[src/rtl/alu_pkg.sv]
// Shared definitions for the shared-ALU arbiter: widths, ALU select codes,
// response-buffer state encoding and the funct3/funct7 decode helper.
package alu_pkg;

  localparam int XLEN          = 32;
  localparam int FUNCT3_WIDTH  = 3;
  localparam int ALUCTRL_WIDTH = 4;
  localparam int NUM_REQ       = 2;
  localparam int ID_WIDTH      = 1;

  localparam logic [ALUCTRL_WIDTH-1:0] ALU_ADD  = 4'd0;
  localparam logic [ALUCTRL_WIDTH-1:0] ALU_SUB  = 4'd1;
  localparam logic [ALUCTRL_WIDTH-1:0] ALU_AND  = 4'd2;
  localparam logic [ALUCTRL_WIDTH-1:0] ALU_OR   = 4'd3;
  localparam logic [ALUCTRL_WIDTH-1:0] ALU_XOR  = 4'd4;
  localparam logic [ALUCTRL_WIDTH-1:0] ALU_SLL  = 4'd5;
  localparam logic [ALUCTRL_WIDTH-1:0] ALU_SRL  = 4'd6;
  localparam logic [ALUCTRL_WIDTH-1:0] ALU_SRA  = 4'd7;
  localparam logic [ALUCTRL_WIDTH-1:0] ALU_SLT  = 4'd8;
  localparam logic [ALUCTRL_WIDTH-1:0] ALU_SLTU = 4'd9;

  typedef enum logic {
    ST_EMPTY = 1'b0,
    ST_FULL  = 1'b1
  } state_e;

  // Map the RV32 instruction fields of one request to an ALU select.
  function automatic logic [ALUCTRL_WIDTH-1:0] alu_decode(
    input logic                    arith,
    input logic [FUNCT3_WIDTH-1:0] funct3,
    input logic                    funct7_fif,
    input logic                    i_type
  );
    logic [ALUCTRL_WIDTH-1:0] sel;
    sel = ALU_ADD;
    if (arith) begin
      case (funct3)
        3'b000:  sel = (funct7_fif && !i_type) ? ALU_SUB : ALU_ADD;
        3'b001:  sel = ALU_SLL;
        3'b010:  sel = ALU_SLT;
        3'b011:  sel = ALU_SLTU;
        3'b100:  sel = ALU_XOR;
        3'b101:  sel = funct7_fif ? ALU_SRA : ALU_SRL;
        3'b110:  sel = ALU_OR;
        default: sel = ALU_AND;
      endcase
    end
    return sel;
  endfunction

endpackage

[src/rtl/alu_share_arbiter_if.sv]
// Request/response bundle between the two requesters, the shared-ALU
// arbiter and the response consumer. master = requesters/consumer side,
// slave = arbiter side.
interface alu_share_arbiter_if;
  import alu_pkg::*;

  logic [NUM_REQ-1:0]              req_valid;
  logic [NUM_REQ-1:0]              req_ready;
  logic [NUM_REQ-1:0]              req_arith;
  logic [NUM_REQ*FUNCT3_WIDTH-1:0] req_funct3;
  logic [NUM_REQ-1:0]              req_funct7_fif;
  logic [NUM_REQ-1:0]              req_i_type;
  logic [NUM_REQ*XLEN-1:0]         req_op_a;
  logic [NUM_REQ*XLEN-1:0]         req_op_b;
  logic                            rsp_valid;
  logic                            rsp_ready;
  logic [ID_WIDTH-1:0]             rsp_id;
  logic [XLEN-1:0]                 rsp_data;
  logic                            busy;

  modport master (
    output req_valid, req_arith, req_funct3, req_funct7_fif, req_i_type,
           req_op_a, req_op_b, rsp_ready,
    input  req_ready, rsp_valid, rsp_id, rsp_data, busy
  );

  modport slave (
    input  req_valid, req_arith, req_funct3, req_funct7_fif, req_i_type,
           req_op_a, req_op_b, rsp_ready,
    output req_ready, rsp_valid, rsp_id, rsp_data, busy
  );

endinterface

[src/rtl/alu_core.sv]
// Combinational RV32 ALU datapath: wrap-around arithmetic, shifts use
// op_b[4:0], compares return a zero-extended 0/1.
module alu_core
  import alu_pkg::*;
(
  input  logic [XLEN-1:0]          op_a,
  input  logic [XLEN-1:0]          op_b,
  input  logic [ALUCTRL_WIDTH-1:0] alu_sel,
  output logic [XLEN-1:0]          result
);

  logic [4:0] shamt;
  assign shamt = op_b[4:0];

  // Select the operation result.
  always_comb begin
    result = '0;
    case (alu_sel)
      ALU_ADD:  result = op_a + op_b;
      ALU_SUB:  result = op_a - op_b;
      ALU_AND:  result = op_a & op_b;
      ALU_OR:   result = op_a | op_b;
      ALU_XOR:  result = op_a ^ op_b;
      ALU_SLL:  result = op_a << shamt;
      ALU_SRL:  result = op_a >> shamt;
      ALU_SRA:  result = $unsigned($signed(op_a) >>> shamt);
      ALU_SLT:  result = {{(XLEN-1){1'b0}}, ($signed(op_a) < $signed(op_b))};
      ALU_SLTU: result = {{(XLEN-1){1'b0}}, (op_a < op_b)};
      default:  result = '0;
    endcase
  end

endmodule

[src/rtl/alu_share_arbiter.sv]
// Shares one ALU between two requesters (0 = execute stage, 1 = address/
// branch helper). Round-robin arbitration, decode, and a one-entry response
// buffer with valid/ready backpressure.
// Build option: define ALU_ARB_FIXED_PRIO_EN to make req0 always win a
// contended cycle (no round-robin pointer is built in that case).
module alu_share_arbiter
  import alu_pkg::*;
(
  input  logic               clk,
  input  logic               rst_n,
  alu_share_arbiter_if.slave bus
);

  state_e              state_q, state_d;
  logic [ID_WIDTH-1:0] rsp_id_q, rsp_id_d;
  logic [XLEN-1:0]     rsp_data_q, rsp_data_d;

  logic                     grant;
  logic [ID_WIDTH-1:0]      win_id;
  logic                     sel_arith, sel_f7, sel_it;
  logic [FUNCT3_WIDTH-1:0]  sel_f3;
  logic [XLEN-1:0]          sel_a, sel_b;
  logic [ALUCTRL_WIDTH-1:0] alu_sel;
  logic [XLEN-1:0]          alu_result;

`ifndef ALU_ARB_FIXED_PRIO_EN
  logic rr_q, rr_d;
`endif

  // Arbitration: pick the winner and decide whether a grant may happen.
  always_comb begin
    win_id = '0;
    if (&bus.req_valid) begin
`ifdef ALU_ARB_FIXED_PRIO_EN
      win_id = '0;
`else
      win_id = rr_q;
`endif
    end else begin
      win_id = bus.req_valid[1];
    end
    // A full buffer can accept a new result only when it drains this cycle.
    grant         = (|bus.req_valid) && ((state_q == ST_EMPTY) || bus.rsp_ready);
    bus.req_ready = grant ? (2'b01 << win_id) : 2'b00;
  end

  // Route the winning requester's fields to the decoder and the ALU.
  always_comb begin
    sel_arith = win_id[0] ? bus.req_arith[1]                 : bus.req_arith[0];
    sel_f3    = win_id[0] ? bus.req_funct3[5:3]              : bus.req_funct3[2:0];
    sel_f7    = win_id[0] ? bus.req_funct7_fif[1]            : bus.req_funct7_fif[0];
    sel_it    = win_id[0] ? bus.req_i_type[1]                : bus.req_i_type[0];
    sel_a     = win_id[0] ? bus.req_op_a[2*XLEN-1:XLEN]      : bus.req_op_a[XLEN-1:0];
    sel_b     = win_id[0] ? bus.req_op_b[2*XLEN-1:XLEN]      : bus.req_op_b[XLEN-1:0];
    alu_sel   = alu_decode(sel_arith, sel_f3, sel_f7, sel_it);
  end

  alu_core u_alu_core (
    .op_a    (sel_a),
    .op_b    (sel_b),
    .alu_sel (alu_sel),
    .result  (alu_result)
  );

  // Response buffer next state: load on grant, empty on drain, else hold.
  always_comb begin
    state_d    = state_q;
    rsp_id_d   = rsp_id_q;
    rsp_data_d = rsp_data_q;
    if (grant) begin
      state_d    = ST_FULL;
      rsp_id_d   = win_id;
      rsp_data_d = alu_result;
    end else if ((state_q == ST_FULL) && bus.rsp_ready) begin
      state_d = ST_EMPTY;
    end
  end

  // Response buffer registers.
  always_ff @(posedge clk or negedge rst_n) begin
    if (!rst_n) begin
      state_q    <= ST_EMPTY;
      rsp_id_q   <= '0;
      rsp_data_q <= '0;
    end else begin
      state_q    <= state_d;
      rsp_id_q   <= rsp_id_d;
      rsp_data_q <= rsp_data_d;
    end
  end

`ifndef ALU_ARB_FIXED_PRIO_EN
  // Round-robin pointer points away from the most recent winner.
  always_comb begin
    rr_d = rr_q;
    if (grant) rr_d = ~win_id[0];
  end

  // Round-robin pointer register.
  always_ff @(posedge clk or negedge rst_n) begin
    if (!rst_n) rr_q <= 1'b0;
    else        rr_q <= rr_d;
  end
`endif

  assign bus.rsp_valid = (state_q == ST_FULL);
  assign bus.busy      = (state_q == ST_FULL);
  assign bus.rsp_id    = rsp_id_q;
  assign bus.rsp_data  = rsp_data_q;

endmodule
[src/flat_wrapper.sv]
// flat-port wrapper written by rule: the top's interface ports become plain ports
module alu_share_arbiter_flat import alu_pkg::*;
  (clk, rst_n, bus_req_valid, bus_req_arith, bus_req_funct3, bus_req_funct7_fif, bus_req_i_type, bus_req_op_a, bus_req_op_b, bus_rsp_ready, bus_req_ready, bus_rsp_valid, bus_rsp_id, bus_rsp_data, bus_busy);
  alu_share_arbiter_if bus_i ();
  input  logic clk;
  input  logic rst_n;
  input wire logic [$bits(bus_i.req_valid)-1:0] bus_req_valid;
  input wire logic [$bits(bus_i.req_arith)-1:0] bus_req_arith;
  input wire logic [$bits(bus_i.req_funct3)-1:0] bus_req_funct3;
  input wire logic [$bits(bus_i.req_funct7_fif)-1:0] bus_req_funct7_fif;
  input wire logic [$bits(bus_i.req_i_type)-1:0] bus_req_i_type;
  input wire logic [$bits(bus_i.req_op_a)-1:0] bus_req_op_a;
  input wire logic [$bits(bus_i.req_op_b)-1:0] bus_req_op_b;
  input wire logic [$bits(bus_i.rsp_ready)-1:0] bus_rsp_ready;
  output wire logic [$bits(bus_i.req_ready)-1:0] bus_req_ready;
  output wire logic [$bits(bus_i.rsp_valid)-1:0] bus_rsp_valid;
  output wire logic [$bits(bus_i.rsp_id)-1:0] bus_rsp_id;
  output wire logic [$bits(bus_i.rsp_data)-1:0] bus_rsp_data;
  output wire logic [$bits(bus_i.busy)-1:0] bus_busy;
  assign bus_i.req_valid = bus_req_valid;
  assign bus_i.req_arith = bus_req_arith;
  assign bus_i.req_funct3 = bus_req_funct3;
  assign bus_i.req_funct7_fif = bus_req_funct7_fif;
  assign bus_i.req_i_type = bus_req_i_type;
  assign bus_i.req_op_a = bus_req_op_a;
  assign bus_i.req_op_b = bus_req_op_b;
  assign bus_i.rsp_ready = bus_rsp_ready;
  assign bus_req_ready = bus_i.req_ready;
  assign bus_rsp_valid = bus_i.rsp_valid;
  assign bus_rsp_id = bus_i.rsp_id;
  assign bus_rsp_data = bus_i.rsp_data;
  assign bus_busy = bus_i.busy;
  alu_share_arbiter u_core (.clk(clk), .rst_n(rst_n), .bus(bus_i));
endmodule
[config.mk]
export PLATFORM = asap7
export DESIGN_NAME = alu_share_arbiter_flat
export DESIGN_NICKNAME = d
export VERILOG_FILES = /design/src/rtl/alu_pkg.sv /design/src/rtl/alu_share_arbiter_if.sv /design/src/rtl/alu_core.sv /design/src/rtl/alu_share_arbiter.sv /design/src/flat_wrapper.sv
export SDC_FILE = /design/constraint.sdc
export NUM_CORES = 1
export LEC_CHECK = 0
export BUFFER_PORTS_ARGS = -buffer_cell BUFx2_ASAP7_75t_R
export CAP_MARGIN = 20
export CORE_AREA = 1.5 1.5 20.7 20.9
export CORNER = BC
export DETAILED_ROUTE_END_ITERATION = 8
export DIE_AREA = 0 0 22.2 22.4
export GPL_ROUTABILITY_DRIVEN = 0
export GPL_TIMING_DRIVEN = 0
export HOLD_SLACK_MARGIN = 12.0
export PLACE_DENSITY = 0.89
export SLEW_MARGIN = 20
export SYNTH_ARGS = -nofsm -noshare
export SYNTH_HDL_FRONTEND = slang
export SYNTH_SLANG_ARGS = --single-unit
[constraint.sdc]
# times in ps, capacitances in fF
create_clock -name clk -period 445 [get_ports clk]
set_input_delay 44.5 -clock clk [delete_from_list [all_inputs] [get_ports clk]]
set_output_delay 44.5 -clock clk [all_outputs]
set_load 2 [all_outputs]
# == Yosys cells after proc, flatten, opt, wreduce, memory -nomap -nowiden ==
# Index checks and enable logic that the tools add are counted.
# W data, S select, Z words.
# classes
addsub,2
n_lt_le_gt_ge,2
n_eq_ne,15
shift,4
n_mux,15
n_bitwise,5
reduce_logical,10
# op_table
operator,count
$pmux W32 S10,1
$lt A32 B32 Y1,2
$mux W32,2
$add A32 B32 Y32,1
$and A32 B32 Y32,1
$or A32 B32 Y32,1
$shl A32 B5 Y32,1
$shr A32 B5 Y32,1
$sshr A32 B5 Y32,1
$sub A32 B32 Y32,1
$xor A32 B32 Y32,1
$pmux W4 S7,1
$eq A4 B3 Y1 const B,4
$eq A3 B3 Y1 const B,3
$eq A4 B2 Y1 const B,2
$eq A4 B4 Y1 const B,2
$mux W1,8
$eq A3 B2 Y1 const B,2
$eq A4 B1 Y1 const B,1
$logic_not A4 Y1,1
$mux W4,1
$eq A3 B1 Y1 const B,1
$logic_and A1 B1 Y1,3
$logic_not A3 Y1,1
other kinds (9),10
# word_totals
ff_bits,35
input_bits,145
output_inout_bits,37

# == Logic depth before layout (Yosys ltp) ==
# Gate-level depths: netlist of the first run.
# depth
word_depth,10
mapped_depth,20
ltp_nobuf,17

# == By module ==
# From an unflattened synthesis of the first run, not the netlist that was laid out.
# unflattened
hier_cells,1780
area_unflattened_um2,184.364
# by_module_without_submodules
module,n_inst,cells_per_inst,area_each_um2,seq_area_each_um2
alu_core,1,1447,146.077,0.000
alu_share_arbiter,1,333,38.287,13.268

# == Least setup slack after synthesis of the first run ==
# No wires, ideal clock.
# synth_path
path_kind,register to register
start,register u_core.rr_q
end,register u_core.rsp_data_q[0] (netlist: u_core.bus.rsp_data[0])
setup_time_ps,5.3
arrival_time_ps,434.4
slack_ps,5.3
path_stages_with_launch,20
path_buffers,2
period_less_slack_ps,439.7
path_cell_list,DFFASRHQNx1 NAND2x1 BUFx3 BUFx3 AND3x1 AO21x1 XNOR2x2 OR3x1 OR2x2 OR3x1 OA211x2 OA21x2 OA22x2 MAJx2 FAx1 INVx1 AO32x1 OR4x1 OR3x1 OA22x2
# synth_via
elab_chain_len,9
elab_cells_between_ends,41
classes_between,add/sub (2); order compare (2); eq/ne (15); shift (3); mux (12); bitwise (3); reduce/logical (4)
# synth_rtl
item,line,source
"start, declared",alu_share_arbiter.sv:27,"logic rr_q, rr_d;"
"start signal, assigned",alu_share_arbiter.sv:102,else rr_q <= rr_d;
$mux W1 (*),alu_share_arbiter.sv:33,if (&bus.req_valid) begin
"parallel branches: the longest is 7 deep, another holds $sub A32 B32 Y32",-,
$pmux W32 S10 (*),alu_core.sv:18,case (alu_sel)
"end signal, assigned",alu_share_arbiter.sv:88,rsp_data_q <= rsp_data_d;
"end, declared",alu_share_arbiter.sv:16,"logic [XLEN-1:0] rsp_data_q, rsp_data_d;"
# Mark *: on every way between the ends.
# A chain may end at the register's enable or synchronous reset.

# == Worst setup path after layout of the first run ==
# Same ends and word-level chain as after synthesis.

==> results of run 1 <==
[power breakdown]
group,switching (uW),internal [uW],total (uW)
registers,12.9,161,174
clock network,36.0,29.8,65.8
logic,874,759,1630
total,923,949,1870
[cells in the final DEF (no fill, tap or decap), types with 13 or more instances in the layout]
master,instances
BUFx2,298
AO21x1,234
OA21x2,180
OA211x2,136
AND3x1,128
AND2x2,106
INVx1,98
OR3x1,91
OR2x2,89
BUFx3,65
NAND2x1,61
MAJx2,55
OR4x1,49
AO221x1,49
XNOR2x2,45
NOR2x1,43
OAI21x1,43
OA22x2,40
AOI21x1,38
DFFASRHQNx1,35
TIEHIx1,35
AO32x1,24
AND4x1,22
AOI22x1,18
AOI211x1,17
BUFx6f,15
XOR2x2,15
OAI22x1,14
AO31x2,13
[worst reg2reg max path, delay by kind of cell (launching register included)]
kind,cells,stage delay (ps)
AO/OA/AOI/OAI,9,190
XOR/XNOR,1,33
adder cells (fa/ha/maj),2,38
buffers and inverters,3,52
flip-flops,1,43
AND/OR/NAND/NOR,4,108
[flip-flops by register name, summed over array words and instances (netlist names)]
register and flops:
u_core.bus.rsp_id 1, u_core.bus.rsp_data 32, u_core.rr_q 1, u_core.bus.busy 1
[worst max path at each step]
stage                 from                 endpoint  slack [ps]  cells after the start
2_1_floorplan  u_core.rr_q   u_core.bus.rsp_data[0]           5                     19
3_3_place_gp   u_core.rr_q  u_core.bus.rsp_data[28]         -54                     18
3_5_place_dp   u_core.rr_q  u_core.bus.rsp_data[28]         -60                     18
4_1_cts        u_core.rr_q   u_core.bus.rsp_data[0]          -6                     20
5_1_grt        u_core.rr_q   u_core.bus.rsp_data[0]         -22                     19
6_report       u_core.rr_q   u_core.bus.rsp_data[0]         -20                     19
[what timing repair did]
action,in CTS,in global routing
gates cloned,1,1
hold endpoints to repair,0,0
pin swaps,37,35
endpoints found under the setup margin,15,11
setup buffers,37,18
resized for setup,78,21
[kinds of logic (layout without fill, tap and decap cells)]
logic type | Yosys count | count (layout) | synth area share [%]
buffers and inverters | 263 | 497 | 8.39
adder cells (fa/ha/maj) | 58 | 58 | 3.83
flip-flops | 35 | 35 | 6.50
AO/OA/AOI/OAI | 845 | 845 | 47.9
XOR/XNOR | 60 | 60 | 4.71
other | 1 | 35 | 0.0214
AND/OR/NAND/NOR | 643 | 643 | 28.7
[area by class of cell]
type                            count  area (um^2)  area share [%]
Inverter                           99         4.37            1.88
Timing Repair Buffer              238         18.4            7.93
Clock buffer                        6        0.583           0.251
Tie cell                           35         1.53           0.660
Multi-Input combinational cell   1606          176            75.7
Sequential cell                    35         13.3            5.72
Buffer                            154         14.1            6.09
Tap cell                          142         4.14            1.78
[through the flow]
stage	utilization (%)	setup WS (ps)	hold WS (ps)	total power, uW
floorplan	-	5.27	27.6	1400
global placement	60.7	-54.0	38.8	1660
detailed placement	60.7	-60.2	39.1	1680
CTS	62.5	-5.74	22.2	1790
global route	63.2	-21.9	19.2	1880
finish	63.2	-20.5	19.8	1870
[per-layer routing]
| layer | track usage, % | share of wire, % | vias up |
|---|---|---|---|
| M1 | - | - | 7695 |
| M2 | 38.3 | 22 | 11500 |
| M3 | 37.2 | 40 | 4062 |
| M4 | 14.8 | 25 | 1151 |
| M5 | 11.5 | 11 | 191 |
| M6 | 1.19 | 2.1 | 26 |
| M7 | 0.832 | 0.49 | - |
==> metrics.md, run 1 <==
| Metric | Value |
|---|---|
| R2r setup slk | -20 ps |
| Critical path class | flip-flop to flip-flop |
| Cell Chain, Critical Path | BUFx6f > AND2x4 > BUFx4f > OAI21x1 > OAI21x1 > XNOR2x2 > AND5x1 > AO32x1 > AOI21x1 > OA211x2 > OA21x2 > OA22x2 > MAJx2 > FAx1 > INVx1 > AO32x1 > OR4x1 > OR3x1 > OA22x2 |
| Max-cap violations | 0 |
| Top FF cell, synth | DFFASRHQNx1 |
| Final Skew | 2.63 ps |
| Unique cell type count in the Yosys netlist | 47 |
| Via count | 24600 |
| Wirelength, routed | 9230 um |
| M2 WL | 1990 um |
| Min Tclk post-route | 465 ps |
| CP peak stage delay | 43 ps |
| Highest clock rate | 2150 MHz |
| CTS Hold Bufs | 0 |
| R2R Path Start | u_core.rr_q |
| CP Capture Type | flip-flop |
| YS warnings | 1 |
| Reg-to-reg endpoint | u_core.bus.rsp_data[0] |
| Drt first-iter violations | 1219 |
| Crit path max-delay cell type | DFFASRHQNx1 |
| Relative slew slack | 62.8% |
| Drt first pass iters | 5 |
| Asr flop ratio synth | 100% |
| DP HPWL | 7290 um |
| Cell accounting for the most synthesized area | AO21x1 |
| Hold Path Class | input pin to async pin |
| Final Non-Filler Cells | 2315 |
| Most frequent cell after synthesis | AO21x1 |
| Area growth syn-to-layout | 13.7% |
| Antenna diodes | 0 |
| Power Density | 8070 mW/mm^2 |
| Clock Path Buffers | 2 |
| Die footprint | 497 um^2 |
| M4 routed WL | 2280 um |
| Initial core utilization | 55.6% |
| Chip Height | 22.4 um |
| Worst Setup Slack, final | -20.5 ps |
| CTS buffer count | 5 |
| Reg clk slew, reported paths | 14 ps |
| Std cell rows | 71 |
| Failing checks | negative setup slack |
| Detail Route Antenna Nets | 0 |
| RSZ-0062 raised after global routing | yes |
| Wire per inst | 3.99 um |
| Setup TNS | -28.8 ps |
| Synth Register Bits | 35 |
| Sequential share of the synthesized area | 6.50% |
| Final setup violation count | 3 |
| DRC errors left | 0 |
| Req. time, crit path | 483 ps |
| CTS tree | built |
| Design area | 232 um^2 |
| First-pass GRT wire length | 12600 um |
| WP data arrival | 504 ps |
| Worst Tran Pin Value | 119 ps |
| Area share of the largest cell type after synthesis | 10.3% |
| Hold Violations, Final | 0 |
| VDD IR max | 2.10 mV |
| Buffers on Ports | 181 |
| Clk Latency, worst-skew pair | 42 ps |
| Status | finished with violations |
| Most area-consuming cells after synthesis | AO21x1, OA21x2, OA211x2 |
| Fin crit share | 105% |
| Vias in the first global route | 20700 |
| Placed Instances | 2262 |
| Total GRT Usage | 20.8% |
| Area after DPL | 223 um^2 |
| Routed wire length on M3 | 3720 um |
| Synth top cells by count | AO21x1, OA21x2, BUFx2, OA211x2, AND3x1 |
| Core Box Area | 367 um^2 |
| Fill cell count | 1794 |
| R2R depth | 19 |
| Chip width | 22.2 um |
| Slew Limit Fails | 0 |
| Lkg Pwr | 0.158 uW |
| Startpoint types | flip-flop |
| I/O pins | 182 |
| CTS H-tree depth | 2 |
| TritonCTS Sinks | 35 |
| Crit Path Max Fanout | 10 |
| Overflow left after global routing | 0 |
| Share of layout cells above drive strength 1 | 52.3% |
| Vias/cell | 10.6 |
| Top cell family by delay on the critical path | compound AO/OA/AOI/OAI gates |
| Gate Count Post-Synth | 1905 |
| Nets | 2322 |
| Root Driver | BUFx4 |
| Post-Syn Area | 204 um^2 |
| Largest net degree at the start of global routing | 36 |
| CP Buf/Inv Count | 3 |
| Post-Syn Area per Cell | 0.107 um^2 |
Note: power is estimated with default switching activity, not from simulation.
==> run 2: changes to the inputs <==
- PLACE_DENSITY: 0.89 -> 0.81
==> run 2 against run 1 <==
Against the previous run: the flow still finishes with violations (negative setup slack); die area did not move; clock power rose by 37%; count of clock-buffer cells in the layout rose by 1; global-route usage fell by 0.097 points; first-iteration DRC count fell by 19%; final cell count fell by 0.48%; setup slack got worse by 5.1 ps; non-clock buffer count fell by 12; core utilization fell by 0.40 points; highest routed layer unchanged.
==> metrics.md, run 2 (synthesis gave the netlist of run 1 again) <==
| Metric | Value |
|---|---|
| Via count | 23900 (was 24600) |
| VDD IR max | 2.73 mV (was 2.10 mV) |
| Hold Violations, Final | 0 (unchanged) |
| Antenna diodes | 0 (unchanged) |
| DRC errors left | 0 (unchanged) |
| Most common cell after layout, fill and taps aside | BUFx2 (unchanged) |
| Number of flip-flops in the largest register | 32 (unchanged) |
| Core Box Area | 367 um^2 (unchanged) |
| First-pass GRT wire length | 12400 um (was 12600 um) |
| Drt first-iter violations | 982 (was 1219) |
| Startpoint types | flip-flop (unchanged) |
| Final core occ | 62.8% (was 63.2%) |
| Reg clk slew, reported paths | 16 ps (was 14 ps) |
| Chip width | 22.2 um (unchanged) |
| Fill cell count | 2031 (was 1794) |
| Req. time, crit path | 483 ps (about the same) |
| Critical path class | flip-flop to flip-flop (unchanged) |
| Top cell by count, worst path | BUFx6f |
| Die footprint | 497 um^2 (unchanged) |
| Chip Height | 22.4 um (unchanged) |
| CTS tree | built (unchanged) |
| CTS Hold Bufs | 0 (unchanged) |
| Total GRT Usage | 20.7% (was 20.8%) |
| Lkg Pwr | 0.156 uW (was 0.158 uW) |
| RSZ-0062 raised after global routing | yes (unchanged) |
| Placed Instances | 2262 (unchanged) |
| TritonCTS Sinks | 35 (unchanged) |
| Overflow left after global routing | 0 (unchanged) |
| Initial core utilization | 55.6% (unchanged) |
| Cell Chain, Critical Path | BUFx6f > AND2x4 > BUFx6f > BUFx6f > OR4x1 > OA21x2 > MAJx2 > OA211x2 > NOR2x2 > AOI21x1 > OA211x2 > OA21x2 > OA22x2 > MAJx2 > FAx1 > INVx1 > AO32x1 > OR4x1 > OR3x1 > OA22x2 (was BUFx6f > AND2x4 > BUFx4f > OAI21x1 > OAI21x1 > XNOR2x2 > AND5x1 > AO32x1 > AOI21x1 > OA211x2 > OA21x2 > OA22x2 > MAJx2 > FAx1 > INVx1 > AO32x1 > OR4x1 > OR3x1 > OA22x2) |
| Status | finished with violations (unchanged) |
| Worst Tran Pin Value | 116 ps (was 119 ps) |
| CTS buffer count | 5 (unchanged) |
| Area growth syn-to-layout | 13.0% (was 13.7%) |
| CP Launch Point | u_core.rr_q (unchanged) |
| WP data arrival | 508 ps (was 504 ps) |
| CTS H-tree depth | 2 (unchanged) |
| Clock Path Buffers | 2 (unchanged) |
| Root Driver | BUFx4 (unchanged) |
| I/O pins | 182 (unchanged) |
| Most frequent cells in the layout | BUFx2, AO21x1, OA21x2 (unchanged) |
| Std cell rows | 71 (unchanged) |
| Wirelength, routed | 9090 um (was 9230 um) |
| R2r setup slk | -26 ps (was -20 ps) |
| Final Skew | 2.43 ps (was 2.63 ps) |
| Vias/cell | 10.4 (was 10.6) |
| Final setup violation count | 7 (was 3) |
| Largest net degree at the start of global routing | 36 (unchanged) |
| Crit Path Max Fanout | 10 (unchanged) |
| R2R Path Start | u_core.rr_q (unchanged) |
| Max-cap violations | 0 (unchanged) |
| Slew Limit Fails | 0 (unchanged) |
| Nets | 2310 (was 2322) |
| Buffers on Ports | 181 (unchanged) |
| Share of layout cells above drive strength 1 | 51.9% (was 52.3%) |
| Worst Setup Slack, final | -25.6 ps (was -20.5 ps) |
| Reg-to-reg endpoint | u_core.bus.rsp_data[0] (unchanged) |
| Min Tclk post-route | 471 ps (was 465 ps) |
| Failing checks | negative setup slack (unchanged) |
| R2R depth | 20 (was 19) |
| Tot Pwr | 1880 uW (was 1870 uW) |
| Area after DPL | 223 um^2 (unchanged) |
| Vias in the first global route | 20000 (was 20700) |
| Fin crit share | 106% (was 105%) |
| Worst hold slack | 18.3 ps (was 19.8 ps) |
| Drt first pass iters | 5 (unchanged) |
| Wire per inst | 3.94 um (was 3.99 um) |
| Final Non-Filler Cells | 2304 (was 2315) |
| DP HPWL | 7370 um (was 7290 um) |
| CP Capture Type | flip-flop (unchanged) |
| Relative slew slack | 63.8% (was 62.8%) |
| Design area | 231 um^2 (was 232 um^2) |
| Hold Path Class | input pin to async pin (unchanged) |
| Crit path max-delay cell type | DFFASRHQNx1 (unchanged) |
| CP peak stage delay | 43 ps (about the same) |
| Power Density | 8150 mW/mm^2 (was 8070 mW/mm^2) |
| Highest clock rate | 2130 MHz (was 2150 MHz) |
| Detail Route Antenna Nets | 0 (unchanged) |
| Clk Latency, worst-skew pair | 42 ps (about the same) |
==> run 2: worst max-delay path by stage <==
stage | depth (start not counted) | slack [ps] | to
2_1_floorplan | 19 | 5 | u_core.bus.rsp_data[0]
3_3_place_gp | 18 | -59 | u_core.bus.rsp_data[28]
3_5_place_dp | 18 | -61 | u_core.bus.rsp_data[28]
4_1_cts | 20 | -9 | u_core.bus.rsp_data[0]
5_1_grt | 20 | -28 | u_core.bus.rsp_data[0]
6_report | 20 | -26 | u_core.bus.rsp_data[0]
==> run 2: timing repair <==
action | 4_1_cts | 5_1_grt
gates cloned | 1 | 0
setup buffers | 36 | 6
pin swaps | 33 | 15
endpoints found under the setup margin | 15 | 10
resized for setup | 76 | 8
==> run 2: final cells by class <==
type	count	area (um^2)	area share, %
multi-input combinational	1606	175	75.9
inverter	99	4.37	1.90
buffer	156	14.2	6.17
tap	142	4.14	1.80
timing repair buffer	224	17.1	7.41
sequential	35	13.3	5.75
tie	35	1.53	0.664
clock buffer	7	0.919	0.398
==> run 2: report_power, final <==
part           leakage, uW  switching [uW]  total, uW  internal (uW)
sequential         0.00427            13.0        174            161
clock             0.000761            38.1       90.1           52.0
combinational        0.151             864       1620            752
total                0.156             915       1880            964
==> run 2: stage by stage <==
stage	setup slack, ps	TNS (ps)
2_1_floorplan	5.27	0
3_3_place_gp	-59.1	-690
3_5_place_dp	-61.4	-724
4_1_cts	-8.87	-9.03
5_1_grt	-28.3	-51.2
6_report	-25.6	-51.3
==> run 2: worst max-delay path: cells and delay by family (launching register included) <==
| family | cells | cell delay (ps) |
|---|---|---|
| fa+ha+maj | 3 | 59 |
| flops | 1 | 43 |
| simple gates | 5 | 115 |
| compound gates | 8 | 167 |
| buf+inv | 4 | 68 |
==> run 2: routing by layer <==
metal	track usage, %	wire length, um	vias up
M4	13.7	2230	922
M7	0.146	10	-
M1	-	-	7673
M6	0.415	101	16
M3	38.1	3770	3605
M5	9.98	862	121
M2	40.1	2110	11600
==> run 3: changes to the inputs <==
- CORE_AREA: 1.5 1.5 20.7 20.9 -> 1.5 1.5 31.4 31.6
- DIE_AREA: 0 0 22.2 22.4 -> 0 0 32.9 33.1
- PLACE_DENSITY: 0.81 -> unset
==> run 3 against run 2 <==
Against the previous run: the run still ends with negative setup slack unresolved; sequential share of layout area down 0.11 points; critical path depth unchanged; setup slack worse by 2.7 ps; sequential power about the same; clock power up 29%; worst hold slack better by 9.7 ps; clock skew down 1.4 ps; via count down 0.65%; global-route usage down 9.7 points; count of clock-buffer cells in the layout unchanged; die area up 120%; critical path type unchanged; power up 2.7%.
==> metrics.md, run 3 (synthesis gave the netlist of run 1 again) <==
| Metric | Value |
|---|---|
| Status | finished with violations (unchanged) |
| Failing checks | negative setup slack (unchanged) |
| Core Box Area | 895 um^2 (was 367 um^2) |
| Relative slew slack | 65.0% (was 63.8%) |
| Max-cap violations | 0 (unchanged) |
| Nets | 2310 (unchanged) |
| CP Capture Type | flip-flop (unchanged) |
| Net Sw Frac | 48.9% (was 48.7%) |
| Antenna diodes | 0 (unchanged) |
| Initial core utilization | 22.8% (was 55.6%) |
| Final setup violation count | 2 (was 7) |
| Clk network pwr share | 6.0% (was 4.8%) |
| TritonCTS Sinks | 35 (unchanged) |
| Worst Setup Slack, final | -28.2 ps (was -25.6 ps) |
| Startpoint types | flip-flop (unchanged) |
| Chip Height | 33.1 um (was 22.4 um) |
| Std cell rows | 111 (was 71) |
| Clk Latency, worst-skew pair | 36 ps (was 42 ps) |
| Hold Path Class | input pin to async pin (unchanged) |
| Vias/cell | 9.74 (was 10.4) |
| RSZ-0062 raised after global routing | yes (unchanged) |
| I/O pins | 182 (unchanged) |
| Share of layout cells above drive strength 1 | 52.2% (was 51.9%) |
| Total GRT Usage | 11.0% (was 20.7%) |
| Clock Path Buffers | 2 (unchanged) |
| DP HPWL | 8740 um (was 7370 um) |
| Internal power | 987 uW (was 964 uW) |
| Reg clk slew, reported paths | 10 ps (was 16 ps) |
| First-pass GRT wire length | 13900 um (was 12400 um) |
| Slew Limit Fails | 0 (unchanged) |
| CTS tree | built (unchanged) |
| Detail Route Antenna Nets | 0 (unchanged) |
| Drt first pass iters | 5 (unchanged) |
| Vias in the first global route | 18600 (was 20000) |
| Die footprint | 0.00109 mm^2 (was 497 um^2) |
| Highest clock rate | 2110 MHz (was 2130 MHz) |
| Critical path class | flip-flop to flip-flop (unchanged) |
| Final Skew | 1.04 ps (was 2.43 ps) |
| Worst Tran Pin Value | 112 ps (was 116 ps) |
| CTS buffer count | 5 (unchanged) |
| Sequential fraction of design power | 9.1% (was 9.2%) |
| Cell Chain, Critical Path | BUFx6f > AND2x4 > BUFx12f > BUFx12f > OA21x2 > NOR2x2 > XNOR2x2 > OR3x1 > OR2x2 > OR3x1 > OA211x2 > OA21x2 > OA22x2 > MAJx2 > FAx1 > INVx1 > AO32x1 > OR4x1 > OR3x1 > OA22x2 (was BUFx6f > AND2x4 > BUFx6f > BUFx6f > OR4x1 > OA21x2 > MAJx2 > OA211x2 > NOR2x2 > AOI21x1 > OA211x2 > OA21x2 > OA22x2 > MAJx2 > FAx1 > INVx1 > AO32x1 > OR4x1 > OR3x1 > OA22x2) |
| Req. time, crit path | 478 ps (was 483 ps) |
| Hold Violations, Final | 0 (unchanged) |
| Area growth syn-to-layout | 15.2% (was 13.0%) |
| VDD IR max | 1.96 mV (was 2.73 mV) |
| Final core occ | 26.3% (was 62.8%) |
| Lkg Pwr | 0.157 uW (was 0.156 uW) |
| Chip width | 32.9 um (was 22.2 um) |
| Worst hold slack | 27.9 ps (was 18.3 ps) |
| Wire per inst | 4.34 um (was 3.94 um) |
| Most common cell after layout, fill and taps aside | BUFx2 (unchanged) |
| Crit Path Max Fanout | 10 (unchanged) |
| Net switching power | 943 uW (was 915 uW) |
| Overflow left after global routing | 0 (unchanged) |
| Number of flip-flops in the largest register | 32 (unchanged) |
| CP peak stage delay | 42 ps (was 43 ps) |
| Wirelength, routed | 10600 um (was 9090 um) |
| Tot Pwr | 1930 uW (was 1880 uW) |
| CTS H-tree depth | 2 (unchanged) |
| DRC errors left | 0 (unchanged) |
| R2R depth | 20 (unchanged) |
| Root Driver | BUFx8 (was BUFx4) |
| Fin crit share | 106% (about the same) |
| Power Density | 8210 mW/mm^2 (was 8150 mW/mm^2) |
| Comb pwr share | 84.9% (was 86.0%) |
| Largest net degree at the start of global routing | 36 (unchanged) |
| Most frequent cells in the layout | BUFx2, AO21x1, OA21x2 (unchanged) |
| Buffers on Ports | 181 (unchanged) |
| Top cell by count, worst path | OR3x1 (was BUFx6f) |
| Crit path max-delay cell type | DFFASRHQNx1 (unchanged) |
| Drt first-iter violations | 773 (was 982) |
| Via count | 23800 (was 23900) |
| Min Tclk post-route | 473 ps (was 471 ps) |
| WP data arrival | 506 ps (was 508 ps) |
-- run 3: metal layers --
| metal | GRT usage, % | wire length, um |
|---|---|---|
| M3 | 19.0 | 4320 |
| M2 | 24.0 | 3380 |
| M5 | 2.64 | 458 |
| M4 | 8.51 | 2390 |
| M6 | 0 | 46 |
| M7 | 0 | 0 |
-- run 3: stage by stage --
stage / setup WS (ps) / area [um^2] / std cells / setup TNS (ps)
after floorplan: 5.27 / 206 / 1939 / 0
after global placement: -77.6 / 227 / 2398 / -963
after detailed placement: -77.4 / 227 / 2398 / -960
after CTS: -20.2 / 234 / 2430 / -27.9
after global routing: -33.9 / 235 / 2440 / -51.1
final: -28.2 / 235 / 2440 / -38.9
-- run 3: critical path, delay by kind of cell, from the launching register on --
family,cells,cell delay (ps)
AO/OA/AOI/OAI,6,128
XOR/XNOR,1,29
adder cells (fa/ha/maj),2,38
buffers and inverters,4,65
flip-flops,1,42
AND/OR/NAND/NOR,7,153
-- run 3: path summary, 6_finish.rpt --
check | startpoint | endpoint | slack [ps]
min in group clk | u_core.bus.rsp_data[13] | u_core.bus.rsp_data[13] | 39
min | rst_n | u_core.bus.rsp_data[16] | 28
max reg2reg | u_core.rr_q | u_core.bus.rsp_data[0] | -28
max in group asynchronous | rst_n | u_core.bus.rsp_data[8] | 395
max | u_core.rr_q | u_core.bus.rsp_data[0] | -28
min reg2reg | u_core.bus.rsp_data[13] | u_core.bus.rsp_data[13] | 39
-- run 3: final cells by class --
cell class | instances | area (um^2)
fillers | 4284 | 660
multi-input cells | 1606 | 175
repair buffers | 223 | 17.1
plain buffers | 157 | 14.2
flip-flops and latches | 35 | 13.3
well taps | 278 | 8.11
inverters | 99 | 4.40
tie cells | 35 | 1.53
clock buffers | 7 | 1.28
-- run 3: what timing repair did --
| action | in CTS | in global routing |
|---|---|---|
| endpoints found under the hold margin | 0 | 0 |
| cloned | 1 | 0 |
| setup buffers | 31 | 10 |
| hold buffers | 0 | 0 |
| pin swaps | 27 | 16 |
| setup endpoints to repair | 16 | 10 |
| resized for setup | 74 | 18 |
-- run 3: power groups by stage --
| stage | clock, uW | combinational [uW] | sequential, uW |
|---|---|---|---|
| floorplan | 0 | 1220 | 176 |
| global placement | 0 | 1540 | 179 |
| detailed placement | 0 | 1540 | 179 |
| CTS | 118 | 1590 | 175 |
| global route | 122 | 1660 | 176 |
| finish | 116 | 1640 | 175 |
